`src/rtl/vga_pixel_serializer.sv`:
```
// Pixel serializer that sits after VGA_data_controller.
// Incoming pixel words are buffered in a small FIFO. Requests for more words
// are issued ahead of need. During the active region the words are shifted
// out one 1-bpp pixel per clock, MSB first. Sticky flags report FIFO
// underflow and overflow.
module vga_pixel_serializer #(
  parameter int WORD_W        = 32,
  parameter int ACTIVE_PIXELS = 640,
  parameter int DEPTH         = 4
) (
  input  logic              clk,
  input  logic              rst,
  input  logic [1:0]        VGA_state,
  input  logic [WORD_W-1:0] data_to_VGA,
  input  logic              data_en,
  input  logic              clear_flags,
  output logic              word_req,
  output logic              pixel_out,
  output logic              pixel_valid,
  output logic              underflow,
  output logic              overflow
);

  localparam int WORDS_PER_LINE = ACTIVE_PIXELS / WORD_W;
  localparam int AW = $clog2(DEPTH);
  localparam int IW = $clog2(WORD_W);
  localparam int LW = $clog2(WORDS_PER_LINE + 1);
  localparam int CW = AW + 2;

  typedef enum logic [1:0] {
    ST_SYNC       = 2'd0,
    ST_BACKPORCH  = 2'd1,
    ST_ACTIVE     = 2'd2,
    ST_FRONTPORCH = 2'd3
  } vga_state_e;

  logic [WORD_W-1:0] mem [DEPTH];
  logic [AW:0]       wr_ptr;
  logic [AW:0]       rd_ptr;
  logic [AW:0]       fifo_count;
  logic              fifo_empty;
  logic              fifo_full;

  logic [WORD_W-1:0] shreg;
  logic              loaded;
  logic [IW-1:0]     pix_idx;

  logic [AW:0]       outstanding;
  logic [AW:0]       out_next;
  logic [LW-1:0]     line_words;
  logic [1:0]        prev_state;

  logic              in_active;
  logic              line_start;
  logic              pop;
  logic              wr_ok;
  logic              req_next;
  logic              last_pixel;

  assign fifo_empty = (wr_ptr == rd_ptr);
  assign fifo_full  = (wr_ptr[AW] != rd_ptr[AW]) && (wr_ptr[AW-1:0] == rd_ptr[AW-1:0]);
  assign fifo_count = wr_ptr - rd_ptr;
  assign in_active  = (VGA_state == ST_ACTIVE);
  assign line_start = (prev_state != ST_SYNC) && (VGA_state == ST_SYNC);
  assign last_pixel = (pix_idx == IW'(WORD_W - 1));

  // Decide this cycle's pop, write acceptance and next request.
  // A pop frees a slot in the same cycle, so a write landing on a full FIFO
  // that is also being popped (or flushed) still succeeds.
  always_comb begin
    pop      = 1'b0;
    wr_ok    = 1'b0;
    req_next = 1'b0;
    if (!line_start && !fifo_empty) begin
      pop = in_active ? last_pixel : !loaded;
    end
    wr_ok    = data_en && (!fifo_full || pop || line_start);
    req_next = ((CW'(fifo_count) + CW'(outstanding)) < CW'(DEPTH)) &&
               (line_words < LW'(WORDS_PER_LINE)) && !word_req;
  end

  // Track requests that upstream has not answered yet; never go below zero.
  always_comb begin
    out_next = outstanding;
    if (word_req && !data_en) begin
      out_next = outstanding + (AW+1)'(1);
    end else if (!word_req && data_en && (outstanding != '0)) begin
      out_next = outstanding - (AW+1)'(1);
    end
  end

  // FIFO storage; contents need no reset because the pointers gate them.
  always_ff @(posedge clk) begin
    if (wr_ok) begin
      mem[wr_ptr[AW-1:0]] <= data_to_VGA;
    end
  end

  // FIFO pointers; a line start discards everything buffered so far.
  always_ff @(posedge clk or posedge rst) begin
    if (rst) begin
      wr_ptr <= '0;
      rd_ptr <= '0;
    end else begin
      if (line_start) begin
        rd_ptr <= wr_ptr;
      end else if (pop) begin
        rd_ptr <= rd_ptr + (AW+1)'(1);
      end
      if (wr_ok) begin
        wr_ptr <= wr_ptr + (AW+1)'(1);
      end
    end
  end

  // Request generator, in-flight count and per-line request budget.
  // At a line start, words still in flight are credited to the new line.
  always_ff @(posedge clk or posedge rst) begin
    if (rst) begin
      word_req    <= 1'b0;
      outstanding <= '0;
      line_words  <= '0;
      prev_state  <= ST_SYNC;
    end else begin
      word_req    <= req_next;
      outstanding <= out_next;
      prev_state  <= VGA_state;
      if (line_start) begin
        line_words <= LW'(out_next);
      end else if (word_req) begin
        line_words <= line_words + LW'(1);
      end
    end
  end

  // Shifter: preload between lines, shift one pixel per active cycle.
  // pix_idx keeps counting while empty so pixels stay aligned to words.
  always_ff @(posedge clk or posedge rst) begin
    if (rst) begin
      shreg       <= '0;
      loaded      <= 1'b0;
      pix_idx     <= '0;
      pixel_out   <= 1'b0;
      pixel_valid <= 1'b0;
    end else begin
      pixel_valid <= in_active;
      pixel_out   <= 1'b0;
      if (line_start) begin
        loaded  <= 1'b0;
        pix_idx <= '0;
      end else if (in_active) begin
        pixel_out <= loaded & shreg[WORD_W-1];
        pix_idx   <= pix_idx + IW'(1);
        if (last_pixel) begin
          loaded <= pop;
          if (pop) begin
            shreg <= mem[rd_ptr[AW-1:0]];
          end
        end else begin
          shreg <= {shreg[WORD_W-2:0], 1'b0};
        end
      end else if (pop) begin
        shreg  <= mem[rd_ptr[AW-1:0]];
        loaded <= 1'b1;
      end
    end
  end

  // Sticky debug flags; a new event in the clearing cycle keeps the flag set.
  always_ff @(posedge clk or posedge rst) begin
    if (rst) begin
      underflow <= 1'b0;
      overflow  <= 1'b0;
    end else begin
      underflow <= (in_active && !loaded) || (underflow && !clear_flags);
      overflow  <= (data_en && !wr_ok) || (overflow && !clear_flags);
    end
  end

endmodule

```
`config.mk`:
```
export PLATFORM = ihp-sg13g2
export DESIGN_NAME = vga_pixel_serializer
export DESIGN_NICKNAME = d
export VERILOG_FILES = /design/src/rtl/vga_pixel_serializer.sv
export SDC_FILE = /design/constraint.sdc
export NUM_CORES = 1
export LEC_CHECK = 0
export BUFFER_PORTS_ARGS = -buffer_cell sg13g2_buf_2
export CAP_MARGIN = 20
export CORE_ASPECT_RATIO = 1.5
export CORE_MARGIN = 24
export CORE_UTILIZATION = 60
export DETAILED_ROUTE_END_ITERATION = 16
export GPL_TIMING_DRIVEN = 1
export HOLD_SLACK_MARGIN = 0.12
export PLACE_DENSITY = 0.82
export SLEW_MARGIN = 40
export SYNTH_ARGS = -nofsm -noshare
export SYNTH_HDL_FRONTEND = slang
export SYNTH_SLANG_ARGS = --single-unit
```
`constraint.sdc`:
```
create_clock -name clk -period 2.15 [get_ports clk]
set_input_delay 0.43 -clock clk [delete_from_list [all_inputs] [get_ports clk]]
set_output_delay 0.43 -clock clk [all_outputs]
set_load 0.05 [all_outputs]
```
`ihp-sg13g2_excerpts/config.mk`:
```
# Some lines of ihp-sg13g2/config.mk
# The design's config.mk overrides what is set with ?=.
export DONT_USE_CELLS += \
sg13g2_lgcp_1 \
sg13g2_sighold \
sg13g2_slgcp_1 \
sg13g2_dfrbp_2
export IO_PLACER_V ?= Metal2
export IO_PLACER_H ?= Metal3
export CORE_MARGIN ?= 17.5
export PLACE_DENSITY ?= 0.65
export MIN_ROUTING_LAYER    ?= Metal2
export MAX_ROUTING_LAYER    ?= Metal5
```
`ihp-sg13g2_excerpts/tech.lef`:
```
# Some lines of ihp-sg13g2/lef/sg13g2_tech.lef
LAYER Metal1
  TYPE ROUTING ;
  DIRECTION HORIZONTAL ;
  PITCH 0.42 ;
  WIDTH 0.16 ;
END Metal1
LAYER Metal2
  TYPE ROUTING ;
  DIRECTION VERTICAL ;
  PITCH 0.48 ;
  WIDTH 0.20 ;
END Metal2
LAYER Metal3
  TYPE ROUTING ;
  DIRECTION HORIZONTAL ;
  PITCH 0.42 ;
  WIDTH 0.20 ;
END Metal3
LAYER Metal4
  TYPE ROUTING ;
  DIRECTION VERTICAL ;
  PITCH 0.48 ;
  WIDTH 0.20 ;
END Metal4
LAYER Metal5
  TYPE ROUTING ;
  DIRECTION HORIZONTAL ;
  PITCH 0.42 ;
  WIDTH 0.20 ;
END Metal5
# Some lines of ihp-sg13g2/lef/sg13g2_stdcell.lef
SITE CoreSite
  CLASS CORE ;
  SIZE 0.48 BY 3.78 ;
END CoreSite
```
`ihp-sg13g2_excerpts/setRC.tcl`:
```
# Some lines of ihp-sg13g2/setRC.tcl
# kohm/um and pF/um, for estimates until the routed wires are extracted.
set_layer_rc -layer Metal2 -resistance 2.53519E-03 -capacitance 1.69121E-04
set_layer_rc -layer Metal3 -resistance 1.54329E-03 -capacitance 1.82832E-04
set_layer_rc -layer Metal4 -resistance 6.31424E-04 -capacitance 1.66454E-04
set_layer_rc -layer Metal5 -resistance 6.84051E-04 -capacitance 8.57431E-05
set_wire_rc -signal -resistance 2.07259E-03 -capacitance 1.73072E-04
set_wire_rc -clock -resistance 2.48603E-03 -capacitance 1.44812E-04
```
`ihp-sg13g2_excerpts/cells.lib`:
```
/* An excerpt, not the whole library; the values are those that the flow read. Cells: for some kinds
   of gate, the type with the most total area after synthesis of the first run. Some cells of the
   worst setup path after layout of the first run are included. Delay tables are given for some arcs
   of that path, cut to the rows and columns near its slews and loads. Where several tables fit an
   arc's edges, the slowest sets its delay; tables that set no delay on this path are left out.
   Everything else is left out. */
/* ihp-sg13g2/lib/sg13g2_stdcell_typ_1p20V_25C.lib */
library (sg13g2_stdcell_typ_1p20V_25C) {
  delay_model : table_lookup;
  capacitive_load_unit (1,pf);
  leakage_power_unit : "1pW";
  time_unit : "1ns";
  voltage_unit : "1V";
  input_threshold_pct_fall : 50;
  input_threshold_pct_rise : 50;
  nom_temperature : 25;
  nom_voltage : 1.2;
  output_threshold_pct_fall : 50;
  output_threshold_pct_rise : 50;
  slew_lower_threshold_pct_fall : 20;
  slew_lower_threshold_pct_rise : 20;
  slew_upper_threshold_pct_fall : 80;
  slew_upper_threshold_pct_rise : 80;
  operating_conditions (sg13g2_stdcell_typ_1p20V_25C) {
    process : 1;
    temperature : 25;
    voltage : 1.2;
  }
  lu_table_template (TIMING_DELAY_7x7ds1) {
    variable_1 : input_net_transition;
    variable_2 : total_output_net_capacitance;
  }
  cell (sg13g2_buf_1) {
    area : 7.2576;
    pin (X) {
      direction : "output";
      function : "A";
      max_capacitance : 0.3;
      timing () {
        related_pin : "A";
        timing_sense : positive_unate;
        timing_type : combinational;
        cell_rise (TIMING_DELAY_7x7ds1) {
          index_1 ("0.0186, 0.0966, 0.174");
          index_2 ("0.0648, 0.108, 0.18");
          values ( \
            "0.230819, 0.350969, 0.551218", \
            "0.26469, 0.385024, 0.585176", \
            "0.286279, 0.406452, 0.606907" \
          );
        }
      }
    }
    pin (A) {
      direction : "input";
      capacitance : 0.00226339;
    }
  }
  cell (sg13g2_buf_8) {
    area : 23.5872;
    cell_leakage_power : 692.69;
    pin (X) {
      direction : "output";
      function : "A";
      max_capacitance : 2.4;
    }
    pin (A) {
      direction : "input";
      capacitance : 0.00856578;
    }
  }
  cell (sg13g2_dfrbpq_1) {
    area : 48.9888;
    cell_leakage_power : 510.516;
    pin (Q) {
      direction : "output";
      function : "IQ";
      max_capacitance : 0.3;
      timing () {
        related_pin : "CLK";
        timing_sense : non_unate;
        timing_type : rising_edge;
        cell_rise (TIMING_DELAY_7x7ds1) {
          index_1 ("0.0186, 0.0966");
          index_2 ("0.039, 0.0648, 0.108");
          values ( \
            "0.264872, 0.336742, 0.456284", \
            "0.303134, 0.374646, 0.494267" \
          );
        }
      }
    }
    pin (CLK) {
      direction : "input";
      capacitance : 0.00276968;
    }
    pin (D) {
      direction : "input";
      capacitance : 0.00141962;
    }
    pin (RESET_B) {
      direction : "input";
      capacitance : 0.00508666;
    }
    ff (IQ,IQN) {
      clear : "RESET_B'";
      clocked_on : "CLK";
      next_state : "D";
    }
  }
  cell (sg13g2_mux2_1) {
    area : 18.144;
    cell_leakage_power : 246.339;
    pin (X) {
      direction : "output";
      function : "(!S*A0)+(S*A1)";
      max_capacitance : 0.3;
      timing () {
        related_pin : "S";
        timing_sense : negative_unate;
        timing_type : combinational;
        when : "(A0 * !A1)";
        cell_fall (TIMING_DELAY_7x7ds1) {
          index_1 ("0.174, 0.3294, 0.6408");
          index_2 ("0.001, 0.0234");
          values ( \
            "0.193266, 0.259153", \
            "0.223782, 0.289763", \
            "0.268417, 0.334422" \
          );
        }
      }
    }
    pin (A0) {
      direction : "input";
      capacitance : 0.00278055;
    }
    pin (A1) {
      direction : "input";
      capacitance : 0.00288461;
    }
    pin (S) {
      direction : "input";
      capacitance : 0.00505031;
    }
  }
  cell (sg13g2_nand4_1) {
    area : 10.8864;
    pin (Y) {
      direction : "output";
      function : "!(A*B*C*D)";
      max_capacitance : 0.3;
      timing () {
        related_pin : "D";
        timing_sense : negative_unate;
        timing_type : combinational;
        cell_rise (TIMING_DELAY_7x7ds1) {
          index_1 ("0.174, 0.3294, 0.6408");
          index_2 ("0.001, 0.0234");
          values ( \
            "0.0875561, 0.180406", \
            "0.114669, 0.238489", \
            "0.150398, 0.323961" \
          );
        }
      }
    }
    pin (A) {
      direction : "input";
      capacitance : 0.00287103;
    }
    pin (B) {
      direction : "input";
      capacitance : 0.00301034;
    }
    pin (C) {
      direction : "input";
      capacitance : 0.00302907;
    }
    pin (D) {
      direction : "input";
      capacitance : 0.00299934;
    }
  }
  cell (sg13g2_nor3_2) {
    area : 16.3296;
    pin (Y) {
      direction : "output";
      function : "!(A+B+C)";
      max_capacitance : 0.6;
      timing () {
        related_pin : "A";
        timing_sense : negative_unate;
        timing_type : combinational;
        cell_rise (TIMING_DELAY_7x7ds1) {
          index_1 ("0.0966, 0.174, 0.3294");
          index_2 ("0.001, 0.0468");
          values ( \
            "0.0948904, 0.301871", \
            "0.109775, 0.323608", \
            "0.128533, 0.362803" \
          );
        }
      }
    }
    pin (A) {
      direction : "input";
      capacitance : 0.00575969;
    }
    pin (B) {
      direction : "input";
      capacitance : 0.0057518;
    }
    pin (C) {
      direction : "input";
      capacitance : 0.00557185;
    }
  }
  cell (sg13g2_o21ai_1) {
    area : 9.072;
    cell_leakage_power : 126.64;
    pin (Y) {
      direction : "output";
      function : "!((A1+A2)*B1)";
      max_capacitance : 0.3;
    }
    pin (A1) {
      direction : "input";
      capacitance : 0.00337155;
    }
    pin (A2) {
      direction : "input";
      capacitance : 0.0033406;
    }
    pin (B1) {
      direction : "input";
      capacitance : 0.00320963;
    }
  }
}
```
# [The excerpt's cells in the synthesized netlist of the first run]
[synth_cells_by_type] lib_cell="dfrbpq_1" count=187 area_um2=9160.9
[synth_cells_by_type] lib_cell="mux2_1" count=189 area_um2=3429.2
[synth_cells_by_type] lib_cell="buf_8" count=15 area_um2=353.8
[synth_cells_by_type] lib_cell="o21ai_1" count=21 area_um2=190.5
[synth_cells_by_type] lib_cell="buf_1" count=18 area_um2=130.6
[synth_cells_by_type] lib_cell="nand4_1" count=5 area_um2=54.4
[synth_cells_by_type] lib_cell="nor3_2" count=1 area_um2=16.3
[synth_cells_by_type] lib_cell="other types (28)" count=153 area_um2=2681.5
[synth_cells_by_type] lib_cell="all cells" count=589 area_um2=16017.3

# [Worst setup path after layout of the first run, arc by arc]
# Extracted parasitics: loads include the wires, and delays are computed at the effective capacitance, not at the whole load.
[layout_launch] path_kind="reg2reg" launch_clk_at_ns=0.3677
[layout_path_arcs] lib_cell="dfrbpq_1" arc="CLK->Q" edges="rise->rise" wire_delay_in_ns=0.0000 input_transition_ns=0.0272 load_pF=0.0450 arc_delay_ns=0.2858
[layout_path_arcs] lib_cell="xor2_1" arc="B->X" edges="rise->fall" wire_delay_in_ns=0.0002 input_transition_ns=0.1872 load_pF=0.0136 arc_delay_ns=0.1615
[layout_path_arcs] lib_cell="nor3_2" arc="A->Y" edges="fall->rise" wire_delay_in_ns=0.0002 input_transition_ns=0.1208 load_pF=0.0138 arc_delay_ns=0.1579
[layout_path_arcs] lib_cell="nand4_1" arc="A->Y" edges="rise->fall" wire_delay_in_ns=0.0002 input_transition_ns=0.1223 load_pF=0.0267 arc_delay_ns=0.3063
[layout_path_arcs] lib_cell="nand4_1" arc="D->Y" edges="fall->rise" wire_delay_in_ns=0.0006 input_transition_ns=0.3163 load_pF=0.0070 arc_delay_ns=0.1446
[layout_path_arcs] lib_cell="buf_4" arc="A->X" edges="rise->rise" wire_delay_in_ns=0.0000 input_transition_ns=0.1055 load_pF=0.0312 arc_delay_ns=0.1409
[layout_path_arcs] lib_cell="buf_1" arc="A->X" edges="rise->rise" wire_delay_in_ns=0.0004 input_transition_ns=0.0490 load_pF=0.0669 arc_delay_ns=0.2485
[layout_path_arcs] lib_cell="mux2_1" arc="S->X" edges="rise->fall" wire_delay_in_ns=0.0008 input_transition_ns=0.2761 load_pF=0.0044 arc_delay_ns=0.2232
[layout_path_end] t_arrival_ns=2.0390 required_ns=2.3939 setup_slack_ns=0.3548

==> results.txt, run 1 <==
Static Leak -> 0.626 uW
Slew Viols, Final -> 0
final wirelength -> 24.3 mm
final setup vio count -> 0
Worst R2R Setup Slack -> 0.35 ns
Final Hold Fails -> 0
Max clock buf depth -> 3
Die W -> 181 um
die footprint -> 0.0450 sq mm
max-fanout violation count -> 1
Critical R2R Capture -> mem[2][1]
synthesis-stage register bit count -> 187
largest area contributor in the netlist -> dfrbpq_1
worst hold path type -> in2reg
hold endpoint -> prev_state[1]
initial antenna violation count -> 0
CTS tree -> done
tap cells -> 0
Clk pin slew, worst setup/hold paths -> 0.03 ns
Std-Cell Rows -> 52
critical path required time -> 2.39 ns
ys flop type -> dfrbpq_1
Avg Vias per Cell -> 6.09
endpoint type of the worst setup path -> register
worst skew pair latency -> 0.37 ns
cts hold-fix bufs -> 0
worst-margin pin slew -> 0.520 ns
DRC viols -> 0
fin nets -> 864
VDD IR max -> 7.66 mV
number of max-cap violations -> 0
Mapped Cells -> 589
Fmax -> 0.557 GHz
IO Port Bufs -> 42
RSZ-0062 raised after global routing -> false
Yosys top cell area share -> 57.2%
Worst Reg-to-Reg Cells -> 7
postcts setup bufs -> 0
dominant cells by area after synthesis -> dfrbpq_1 (57%), mux2_1 (21%), mux4_1 (7.6%)
Metal3 WL -> 9.47 mm
CTS Buf Count -> 49
failing checks -> fanout limit
Layout area overhead -> 15.7%
Antenna Cells -> 0
Root Buffer -> buf_8
Congestion Overflow GR -> 0
post-layout min period -> 1.80 ns
Hold Crit Depth -> 1
CTS resizes -> 0
PwrDens -> 804 mW/mm^2
clk sinks -> 187
Inst Count DP -> 775
vias in the first global route -> 5605
Global Route Usage Sum -> 7.53%
Fin Setup TNS -> 0 ns
CP startpoint kind -> register
Metal2 Wirelength -> 14.5 mm
hold wc startpoint -> VGA_state[1]
YS warnings -> 1
Slew HR -> 79.3%
fin crit share -> 83.5%
Avg Inst Size Synth -> 27.2 sq um
Pre-antenna DRT Iters -> 4
mapped cell area -> 0.0160 sq mm
register area share after synthesis -> 57.2%
die height -> 248 um
via count -> 5051
critical path arrival -> 2.04 ns
Crit Path Class -> reg2reg
Post-DRT Antenna Nets -> 0
beginning of the worst register-to-register path -> wr_ptr[1]
gpl congestion -> 0.484
Cell variety after synth -> 35
Metal4 routed WL -> 315 um
largest net degree at the start of global routing -> 17
dpl hpwl -> 18.1 mm
Post-Layout Cell Count -> 829
area of the core -> 0.0261 sq mm
clk_skew -> 0.00657 ns
global-route wire length before repair -> 39.4 mm
H-tree Lvls -> 5
Starting Density -> 61.3%
layout cell share with drive strength beyond 1 -> 13.0%
status -> complete, but fails checks
DR WL/cell -> 29.3 um
DRT iter0 DRCs -> 285
Worst Path Max Fanout -> 8
IO Count -> 43
==> kinds of logic after synthesis <==
kind of cell	Yosys count	share of synthesized area [%]
AOI/OAI and AO/OA	36	2.23
xor gates and xnor gates	15	1.36
buffers and inverters	54	5.60
DFF	187	57.2
muxes	225	29.5
other	1	0.0453
and+or+nand+nor	71	4.06
==> cells in the final DEF, fill, tap and decap left out, drive strengths merged, types with 3 or more instances in the layout <==
cell / count
dfrbpq: 187
a22oi: 6
o21ai: 21
mux2: 193
nand2: 11
mux4: 32
xnor2: 12
xor2: 3
a221oi: 3
nor2: 13
nor3: 4
and4: 3
nand3: 6
or2: 9
a21oi: 5
inv: 13
and2: 4
nand2b: 8
buf: 154
nor2b: 7
tiehi: 128
nand4: 5
==> registers in the layout, indices dropped and copies added (netlist names), 2 cells and up <==
signal and cells:
outstanding 3, mem 128, prev_state 2, pix_idx 5, shreg 32, line_words 5, wr_ptr 3, rd_ptr 3
==> power by group <==
group / internal, uW / switching [uW]
clock: 2210 / 1060
sequential: 7030 / 648
combinational: 2510 / 1440
==> per-stage QoR <==
stage	setup WS [ns]	total power [uW]	hold WS [ns]	utilization [%]	instance area [sq um]
floorplan	0.477	11000	0.264	-	16900
CTS	0.357	15000	0.152	70.9	18500
global placement	0.270	11400	0.289	65.0	17000
detailed placement	0.196	11600	0.281	65.0	17000
global route	0.195	15500	0.142	70.9	18500
finish	0.355	14900	0.178	70.9	18500
==> cells in the mapped netlist, types with 5 or more instances <==
master,instances
o21ai_1,21
nand2b_1,7
buf_8,15
nand3_1,6
buf_4,5
a21oi_1,5
nand4_1,5
nor2b_1,6
buf_1,18
mux4_1,32
mux2_1,189
nor2_1,13
nand2_1,11
xnor2_1,12
buf_16,6
dfrbpq_1,187
inv_1,7
a22oi_1,6
or2_1,8
==> metal layers <==
metal | GRT usage [%] | vias to the layer above | share of wire [%]
Metal5 | 0 | - | 0
Metal4 | 0 | 0 | 1.3
Metal3 | 10.5 | 50 | 39
Metal2 | 20.9 | 2322 | 60
Metal1 | - | 2679 | -
==> final cells by class <==
type	instances	area [sq um]
Clock inverter	5	27.2
Tie cell	128	929
Inverter	8	49.0
Timing Repair Buffer	105	905
Clock buffer	49	1500
Multi-Input combinational cell	347	5950
Fill cell	1054	7610
Sequential cell	187	9160
==> worst max-delay path by stage <==
| stage | startpoint | to | slack [ns] |
|---|---|---|---|
| floorplan | rst | line_words[0] | 0.48 |
| global placement | VGA_state[0] | mem[1][30] | 0.27 |
| detailed placement | VGA_state[0] | mem[1][27] | 0.20 |
| CTS | wr_ptr[1] | mem[2][6] | 0.36 |
| global route | wr_ptr[1] | mem[2][6] | 0.19 |
| finish | wr_ptr[1] | mem[2][1] | 0.35 |
==> worst max-delay path: stages (launching register included) <==
cell and delay, ns:
dfrbpq_1 0.29, xor2_1 0.16, nor3_2 0.16, nand4_1 0.31, nand4_1 0.14, buf_4 0.14, buf_1 0.25, mux2_1 0.22
(Power assumes the default switching activity.)
==> inputs of run 2 (changes only) <==
--- a/config.mk
+++ b/config.mk
@@ -5,11 +5,12 @@
 export SDC_FILE = /design/constraint.sdc
 export NUM_CORES = 1
 export LEC_CHECK = 0
+export ABC_AREA = 1
 export BUFFER_PORTS_ARGS = -buffer_cell sg13g2_buf_2
 export CAP_MARGIN = 20
 export CORE_ASPECT_RATIO = 1.5
 export CORE_MARGIN = 24
-export CORE_UTILIZATION = 60
+export CORE_UTILIZATION = 61
 export DETAILED_ROUTE_END_ITERATION = 16
 export GPL_TIMING_DRIVEN = 1
 export HOLD_SLACK_MARGIN = 0.12
==> constraint.sdc (replaced) <==
create_clock -name clk -period 1.8 [get_ports clk]
set_input_delay 0.36 -clock clk [delete_from_list [all_inputs] [get_ports clk]]
set_output_delay 0.36 -clock clk [all_outputs]
set_load 0.05 [all_outputs]
==> run 2 against run 1 <==
The run still ends with fanout limit unresolved. Via count up 64%. Synthesized area increased by 4.7%. Cell count is 58% higher. Setup slack got worse by 0.26 ns. Synthesized cell count grew 74%. Routed wire length up 42%. Sequential power up 16%. Register-to-register slack lost 0.21 ns. Largest power group unchanged.
==> results.txt, run 2 <==
status -> complete, but fails checks
failing checks -> fanout limit
tap cells -> 0 (unchanged)
commonest cells after routing, fill and taps aside -> nand2_1 (280), dfrbpq_1 (187), nand4_1 (129)
IO Count -> 43 (unchanged)
endpoint type of the worst setup path -> register
Metal3 WL -> 13.8 mm (+45%)
Cell variety after synth -> 27 (-23%)
cells along the critical path -> dlygate4sd3_1, buf_2, nand2_2, inv_2, nand2_1, nand3_1, nand3_1, buf_4, buf_2, buf_2, buf_1, nand4_1, nand2_1
most common cell in the netlist -> nand2_1
mapped cell area -> 0.0168 sq mm (+4.7%)
DRT iter0 DRCs -> 835 (+190%)
Commonest cells post-synth -> nand2_1 (280), dfrbpq_1 (187), nand4_1 (129)
max incr delay on CP -> 0.36 ns (+0.05 ns)
Fmax -> 0.586 GHz
Die W -> 183 um (+1.1%)
synthesis-stage register bit count -> 187 (unchanged)
register area share after synthesis -> 54.6% (-2.6 points)
gpl congestion -> 0.494 (+2.0%)
DR WL/cell -> 26.3 um (-10%)
Global Route Usage Sum -> 10.2% (+2.7 points)
Clk pin slew, worst setup/hold paths -> 0.03 ns (about the same)
final setup vio count -> 0 (unchanged)
Yosys top cell area share -> 54.6% (-2.6 points)
Layout area overhead -> 18.4%
Final Hold Fails -> 0 (unchanged)
dpl hpwl -> 25.5 mm (+41%)
Metal4 routed WL -> 2.60 mm (+730%)
Congestion Overflow GR -> 0 (unchanged)
Avg Vias per Cell -> 6.30 (+3.4%)
post-layout min period -> 1.71 ns
Avg Inst Size Synth -> 16.3 sq um (-40%)
DRC viols -> 0 (unchanged)
Slew HR -> 86.7% (+7.4 points)
die footprint -> 0.0460 sq mm (+2.3%)
largest net degree at the start of global routing -> 17 (unchanged)
Metal4 GRT Util -> 0.769% (+0.77 points)
PwrDens -> 882 mW/mm^2 (+9.7%)
number of flip-flops in the largest register -> 128 (unchanged)
IO Port Bufs -> 42 (unchanged)
Slew Viols, Final -> 0 (unchanged)
Mapped Cells -> 1026 (+74%)
Worst path most repeated cell -> buf_2
most common cell after layout, fill and taps aside -> nand2_1
worst skew pair latency -> 0.37 ns (about the same)
YS warnings -> 1 (unchanged)
fin nets -> 1348 (+56%)
via count -> 8269 (+64%)
CTS tree -> done
global-route wire length before repair -> 54.2 mm (+38%)
max-fanout violation count -> 1 (unchanged)
dominant cells by area after synthesis -> dfrbpq_1 (55%), nand2_1 (12%), nand4_1 (8.4%)
layout filler cell count -> 1222 (+16%)
slowest stage cell, crit path -> dlygate4sd3_1
Placed Area -> 0.0183 sq mm (+7.5%)
Worst Path Max Fanout -> 7 (-1)
Post-DRT Antenna Nets -> 0 (unchanged)
H-tree Lvls -> 5 (unchanged)
clk sinks -> 187 (unchanged)
Static Leak -> 0.570 uW (-8.9%)
Crit Path Class -> in2reg
grt Metal2 use -> 27.9% (+7.1 points)
VDD IR max -> 12.0 mV (+57%)
Root Buffer -> buf_8
worst hold path type -> in2reg
final wirelength -> 34.5 mm (+42%)
ys flop type -> dfrbpq_1
CP startpoint kind -> primary input
fin crit share -> 94.8%
Core Util, Final -> 73.2% (+2.3 points)
Starting Density -> 61.8% (+0.55 points)
largest area contributor in the netlist -> dfrbpq_1
number of max-cap violations -> 0 (unchanged)
critical path required time -> 2.04 ns (-0.35 ns)
post-route cell area -> 0.0199 sq mm (+7.2%)
clk_skew -> 0.00887 ns (+0.00230 ns)
die height -> 251 um (+1.2%)
area of the core -> 0.0271 sq mm (+3.8%)
Antenna Cells -> 0 (unchanged)
critical path arrival -> 1.94 ns (-0.10 ns)
Metal2 Wirelength -> 18.1 mm (+24%)
worst-margin pin slew -> 0.334 ns (-0.186 ns)
initial antenna violation count -> 0 (unchanged)
Max clock buf depth -> 3 (unchanged)
Std-Cell Rows -> 53 (+1.9%)
PnR Total Power -> 17500 uW (+18%)
Pre-antenna DRT Iters -> 4 (unchanged)
gr busiest metal -> Metal2
vias in the first global route -> 8028 (+43%)
CTS Buf Count -> 49 (unchanged)
layout cell share with drive strength beyond 1 -> 10.1% (-2.9 points)
grt Metal3 use -> 13.9% (+3.5 points)
run 2: through the flow:
stage / instances / TNS (ns) / worst slack [ns] / hold slack [ns]
floorplan: 1153 / 0 / 0.197 / 0.263
global placement: 1255 / 0 / 0.0511 / 0.273
detailed placement: 1255 / -0.0387 / -0.0123 / 0.276
CTS: 1311 / 0 / 0.0143 / 0.174
global route: 1313 / -0.00690 / -0.00690 / 0.162
finish: 1313 / 0 / 0.0941 / 0.194
run 2: cells by family after synthesis:
family	Yosys count	synth area share, %
other	1	0.0433
and+or+nand+nor	587	29.1
buffers and inverters	140	8.14
DFF	187	54.6
AOI/OAI and AO/OA	100	7.12
xor gates and xnor gates	11	0.952
run 2: cell type report:
type,count,area (sq um),area share (%)
Clock buffer,49,1500,7.57
Clock inverter,5,27.2,0.137
Inverter,51,285,1.43
Multi-Input combinational cell,698,6240,31.4
Sequential cell,187,9160,46.1
Tie cell,128,929,4.68
Timing Repair Buffer,195,1720,8.65
run 2: power breakdown:
group / switching, uW / total (uW) / internal (uW)
Clock: 1310 / 3950 / 2640
Combinational: 2910 / 4670 / 1750
Sequential: 673 / 8900 / 8230
run 2: repair_timing:
| item | in CTS | in global routing |
|---|---|---|
| hold buffers | 2 | 0 |
| setup endpoints to repair | 0 | 107 |
| resized for setup | 0 | 1 |
| hold endpoints to repair | 2 | 0 |
| setup buffers | 0 | 2 |
run 2: routing by layer:
| metal | vias to the layer above | share of wire (%) |
|---|---|---|
| Metal1 | 4126 | - |
| Metal2 | 3737 | 52 |
| Metal3 | 403 | 40 |
| Metal4 | 3 | 7.5 |
| Metal5 | - | 0.13 |
run 2: critical path, delay by kind of cell:
kind                   cells  cell delay [ns]
buffers and inverters      7             1.01
AND/OR/NAND/NOR            6             0.58
run 2: final timing paths:
kind                                      start        endpoint  slack [ns]  depth (start not counted)
worst max-delay path               VGA_state[1]      mem[2][28]        0.09                         13
worst min register to register       mem[3][15]      mem[3][15]        0.28                          2
worst max register to register        rd_ptr[0]      mem[2][28]        0.14                         10
max in group asynchronous                   rst       shreg[24]        1.01                          4
min in group asynchronous                   rst  outstanding[2]        0.37                          2
worst min-delay path            data_to_VGA[27]      mem[1][27]        0.19                          3
==> inputs of run 3 (changes only) <==
--- a/config.mk
+++ b/config.mk
@@ -9,12 +9,12 @@
 export BUFFER_PORTS_ARGS = -buffer_cell sg13g2_buf_2
 export CAP_MARGIN = 20
 export CORE_ASPECT_RATIO = 1.5
-export CORE_MARGIN = 24
-export CORE_UTILIZATION = 61
+export CORE_MARGIN = 35
+export CORE_UTILIZATION = 50
 export DETAILED_ROUTE_END_ITERATION = 16
 export GPL_TIMING_DRIVEN = 1
 export HOLD_SLACK_MARGIN = 0.12
-export PLACE_DENSITY = 0.82
+export PLACE_DENSITY = 0.69
 export SLEW_MARGIN = 40
 export SYNTH_ARGS = -nofsm -noshare
 export SYNTH_HDL_FRONTEND = slang
==> run 3 against run 2 <==
Worst hold slack got worse by 0.0040 ns. Combinational power down 3%. Sequential share of layout area is 0.18 points higher. Global-route usage down 3.2 points. Non-clock buffer count up 1. Critical path type is now reg2reg. The flow still finishes with violations (fanout limit). Register-to-register slack better by 0.02 ns. Critical endpoint is now mem[2][3]. First-iteration DRC count shrank 45%. Critical path depth decreased by 2. Largest power group unchanged. Clock power is essentially flat.
==> results.txt, run 3 (synthesized netlist as in run 2, its figures left out) <==
failing checks -> fanout limit
area of the core -> 0.0327 sq mm (+21%)
fin crit share -> 91.3% (-3.4 points)
Die W -> 220 um (+20%)
Critical R2R Capture -> mem[2][3]
Crit Path Class -> reg2reg
post-layout min period -> 1.64 ns (-0.0616 ns)
Worst R2R Setup Slack -> 0.16 ns (+0.02 ns)
number of max-cap violations -> 0 (unchanged)
IO Port Bufs -> 42 (unchanged)
status -> complete, but fails checks
final wirelength -> 33.6 mm (-2.6%)
Congestion Overflow GR -> 0 (unchanged)
PwrDens -> 875 mW/mm^2 (-0.84%)
Fin Hold WS -> 0.190 ns (-0.00398 ns)
Final Hold Fails -> 0 (unchanged)
post-route cell area -> 0.0198 sq mm (-0.38%)
largest net degree at the start of global routing -> 17 (unchanged)
most common cell after layout, fill and taps aside -> nand2_1
layout cell share with drive strength beyond 1 -> 10.0% (-0.084 points)
Root Buffer -> buf_8
final setup vio count -> 0 (unchanged)
critical path required time -> 2.05 ns (about the same)
Global Route Usage Sum -> 6.98% (-3.2 points)
CTS tree -> done
critical path arrival -> 1.90 ns (-0.04 ns)
Clk pin slew, worst setup/hold paths -> 0.03 ns (about the same)
beginning of the worst register-to-register path -> rd_ptr[0]
IO Count -> 43 (unchanged)
clk sinks -> 187 (unchanged)
Static Leak -> 0.912 uW (+60%)
Std-Cell Rows -> 58 (+9.4%)
Worst Path Max Fanout -> 8 (+1)
number of flip-flops in the largest register -> 128 (unchanged)
Slew Viols, Final -> 0 (unchanged)
cells along the critical path -> xnor2_1, nand3_1, nand3_1, nand3_1, buf_4, buf_1, buf_2, buf_2, buf_1, nand4_1, nand2_1
Antenna Cells -> 0 (unchanged)
slowest stage cell, crit path -> dfrbpq_1
max incr delay on CP -> 0.31 ns (-0.05 ns)
die height -> 294 um (+17%)
vias in the first global route -> 8064 (+0.45%)
Metal4 routed WL -> 1.13 mm (-57%)
fin nets -> 1349 (+0.074%)
multi-input logic area -> 0.00624 sq mm (unchanged)
worst skew pair latency -> 0.37 ns (about the same)
Metal2 Wirelength -> 18.4 mm (+1.8%)
hold endpoint -> mem[2][27]
DR WL/cell -> 25.6 um (-2.6%)
Slew HR -> 85.9% (-0.76 points)
initial antenna violation count -> 0 (unchanged)
Hold Crit Depth -> 3 (unchanged)
DRT iter0 DRCs -> 456 (-45%)
Sequential Area -> 0.00916 sq mm (unchanged)
global-route wire length before repair -> 53.0 mm (-2.4%)
H-tree Lvls -> 5 (unchanged)
CP Depth -> 11 (-2)
worst hold path type -> in2reg
Worst path most repeated cell -> nand3_1
Post-DRT Antenna Nets -> 0 (unchanged)
Placed Area -> 0.0182 sq mm (-0.45%)
Fmax -> 0.608 GHz (+3.7%)
Worst Reg-to-Reg Cells -> 11 (+1)
Layout area overhead -> 18.0%
dpl hpwl -> 25.6 mm (+0.53%)
clk_skew -> 0.00679 ns (-0.00208 ns)
gpl congestion -> 0.487 (-1.4%)
Crit path max-delay family -> buffers and inverters
endpoint type of the worst setup path -> register
tap cells -> 0 (unchanged)
worst-margin pin slew -> 0.353 ns (+0.0190 ns)
Avg Vias per Cell -> 5.99 (-4.8%)
DRC viols -> 0 (unchanged)
Max clock buf depth -> 3 (unchanged)
Metal3 WL -> 14.1 mm (+2.1%)
Starting Density -> 51.2% (-11 points)
max-fanout violation count -> 1 (unchanged)
buffers and inverters on the worst path -> 5 (-2)
via count -> 7876 (-4.8%)
hold wc startpoint -> data_to_VGA[27]
VDD IR max -> 17.2 mV (+44%)
Pre-antenna DRT Iters -> 4 (unchanged)
die footprint -> 0.0646 sq mm (+40%)
commonest cells after routing, fill and taps aside -> nand2_1 (280), dfrbpq_1 (187), nand4_1 (129)
RSZ-0062 raised after global routing -> false
CP startpoint kind -> register
CTS Buf Count -> 49 (unchanged)
layout filler cell count -> 1749 (+43%)
-- run 3: cell types whose count changed in the layout (fill, tap and decap cells not counted) --
| cell | delta |
|---|---|
| inv_2 | -1 |
| buf_4 | -7 |
| buf_8 | -3 |
| inv_1 | +1 |
| buf_1 | +1 |
| buf_2 | +10 |
-- run 3: worst reg2reg max path, delay by kind of cell (launching register included) --
kind          cells  stage delay [ns]
flops             1             0.31
xor+xnor          1             0.18
simple gates      5             0.43
buf+inv           5             0.60
-- run 3: layout make-up --
| type | instances | share of cell area, % |
|---|---|---|
| tie | 128 | 4.70 |
| multi-input combinational | 698 | 31.5 |
| inverter | 51 | 1.43 |
| clock inverter | 5 | 0.138 |
| sequential | 187 | 46.3 |
| timing repair buffer | 196 | 8.31 |
| clock buffer | 49 | 7.60 |
-- run 3: repair_timing --
action,CTS,global route
setup buffers,0,3
gates resized for setup,0,0
setup endpoints to repair,0,85
hold endpoints to repair,2,0
hold buffers,2,0
-- run 3: through the flow --
step / power [uW] / setup slack (ns) / util, % / TNS (ns) / cells
6_report: 17300 / 0.156 / 60.5 / 0 / 1314
2_1_floorplan: 12100 / 0.197 / - / 0 / 1153
4_1_cts: 17300 / 0.00243 / 60.4 / 0 / 1311
5_1_grt: 18200 / 0.0481 / 60.5 / 0 / 1314
3_3_place_gp: 13200 / 0.00309 / 55.6 / 0 / 1255
3_5_place_dp: 13400 / -0.0323 / 55.6 / -0.102 / 1255
-- run 3: how the worst max path moves through the flow --
| stage | endpoint | slack, ns | startpoint |
|---|---|---|---|
| after CTS | mem[3][9] | 0.002 | rd_ptr[0] |
| final | mem[2][3] | 0.16 | rd_ptr[0] |
| after floorplan | line_words[0] | 0.20 | rst |
| after detailed placement | mem[3][9] | -0.03 | VGA_state[0] |
| after global routing | mem[2][3] | 0.05 | rd_ptr[0] |
| after global placement | mem[3][16] | 0.003 | VGA_state[0] |
-- run 3: per-layer routing --
metal | vias to the layer above | share of wire [%] | GRT usage (%)
Metal3 | 183 | 42 | 10.5
Metal1 | 4112 | - | -
Metal5 | - | 0.086 | 0
Metal4 | 4 | 3.4 | 0.141
Metal2 | 3577 | 55 | 18.1
-- run 3: report_power, final --
group / internal [uW] / switching [uW] / total (uW)
Sequential: 8230 / 629 / 8860
Clock: 2650 / 1290 / 3930
Combinational: 1690 / 2830 / 4520
Total: 12600 / 4750 / 17300
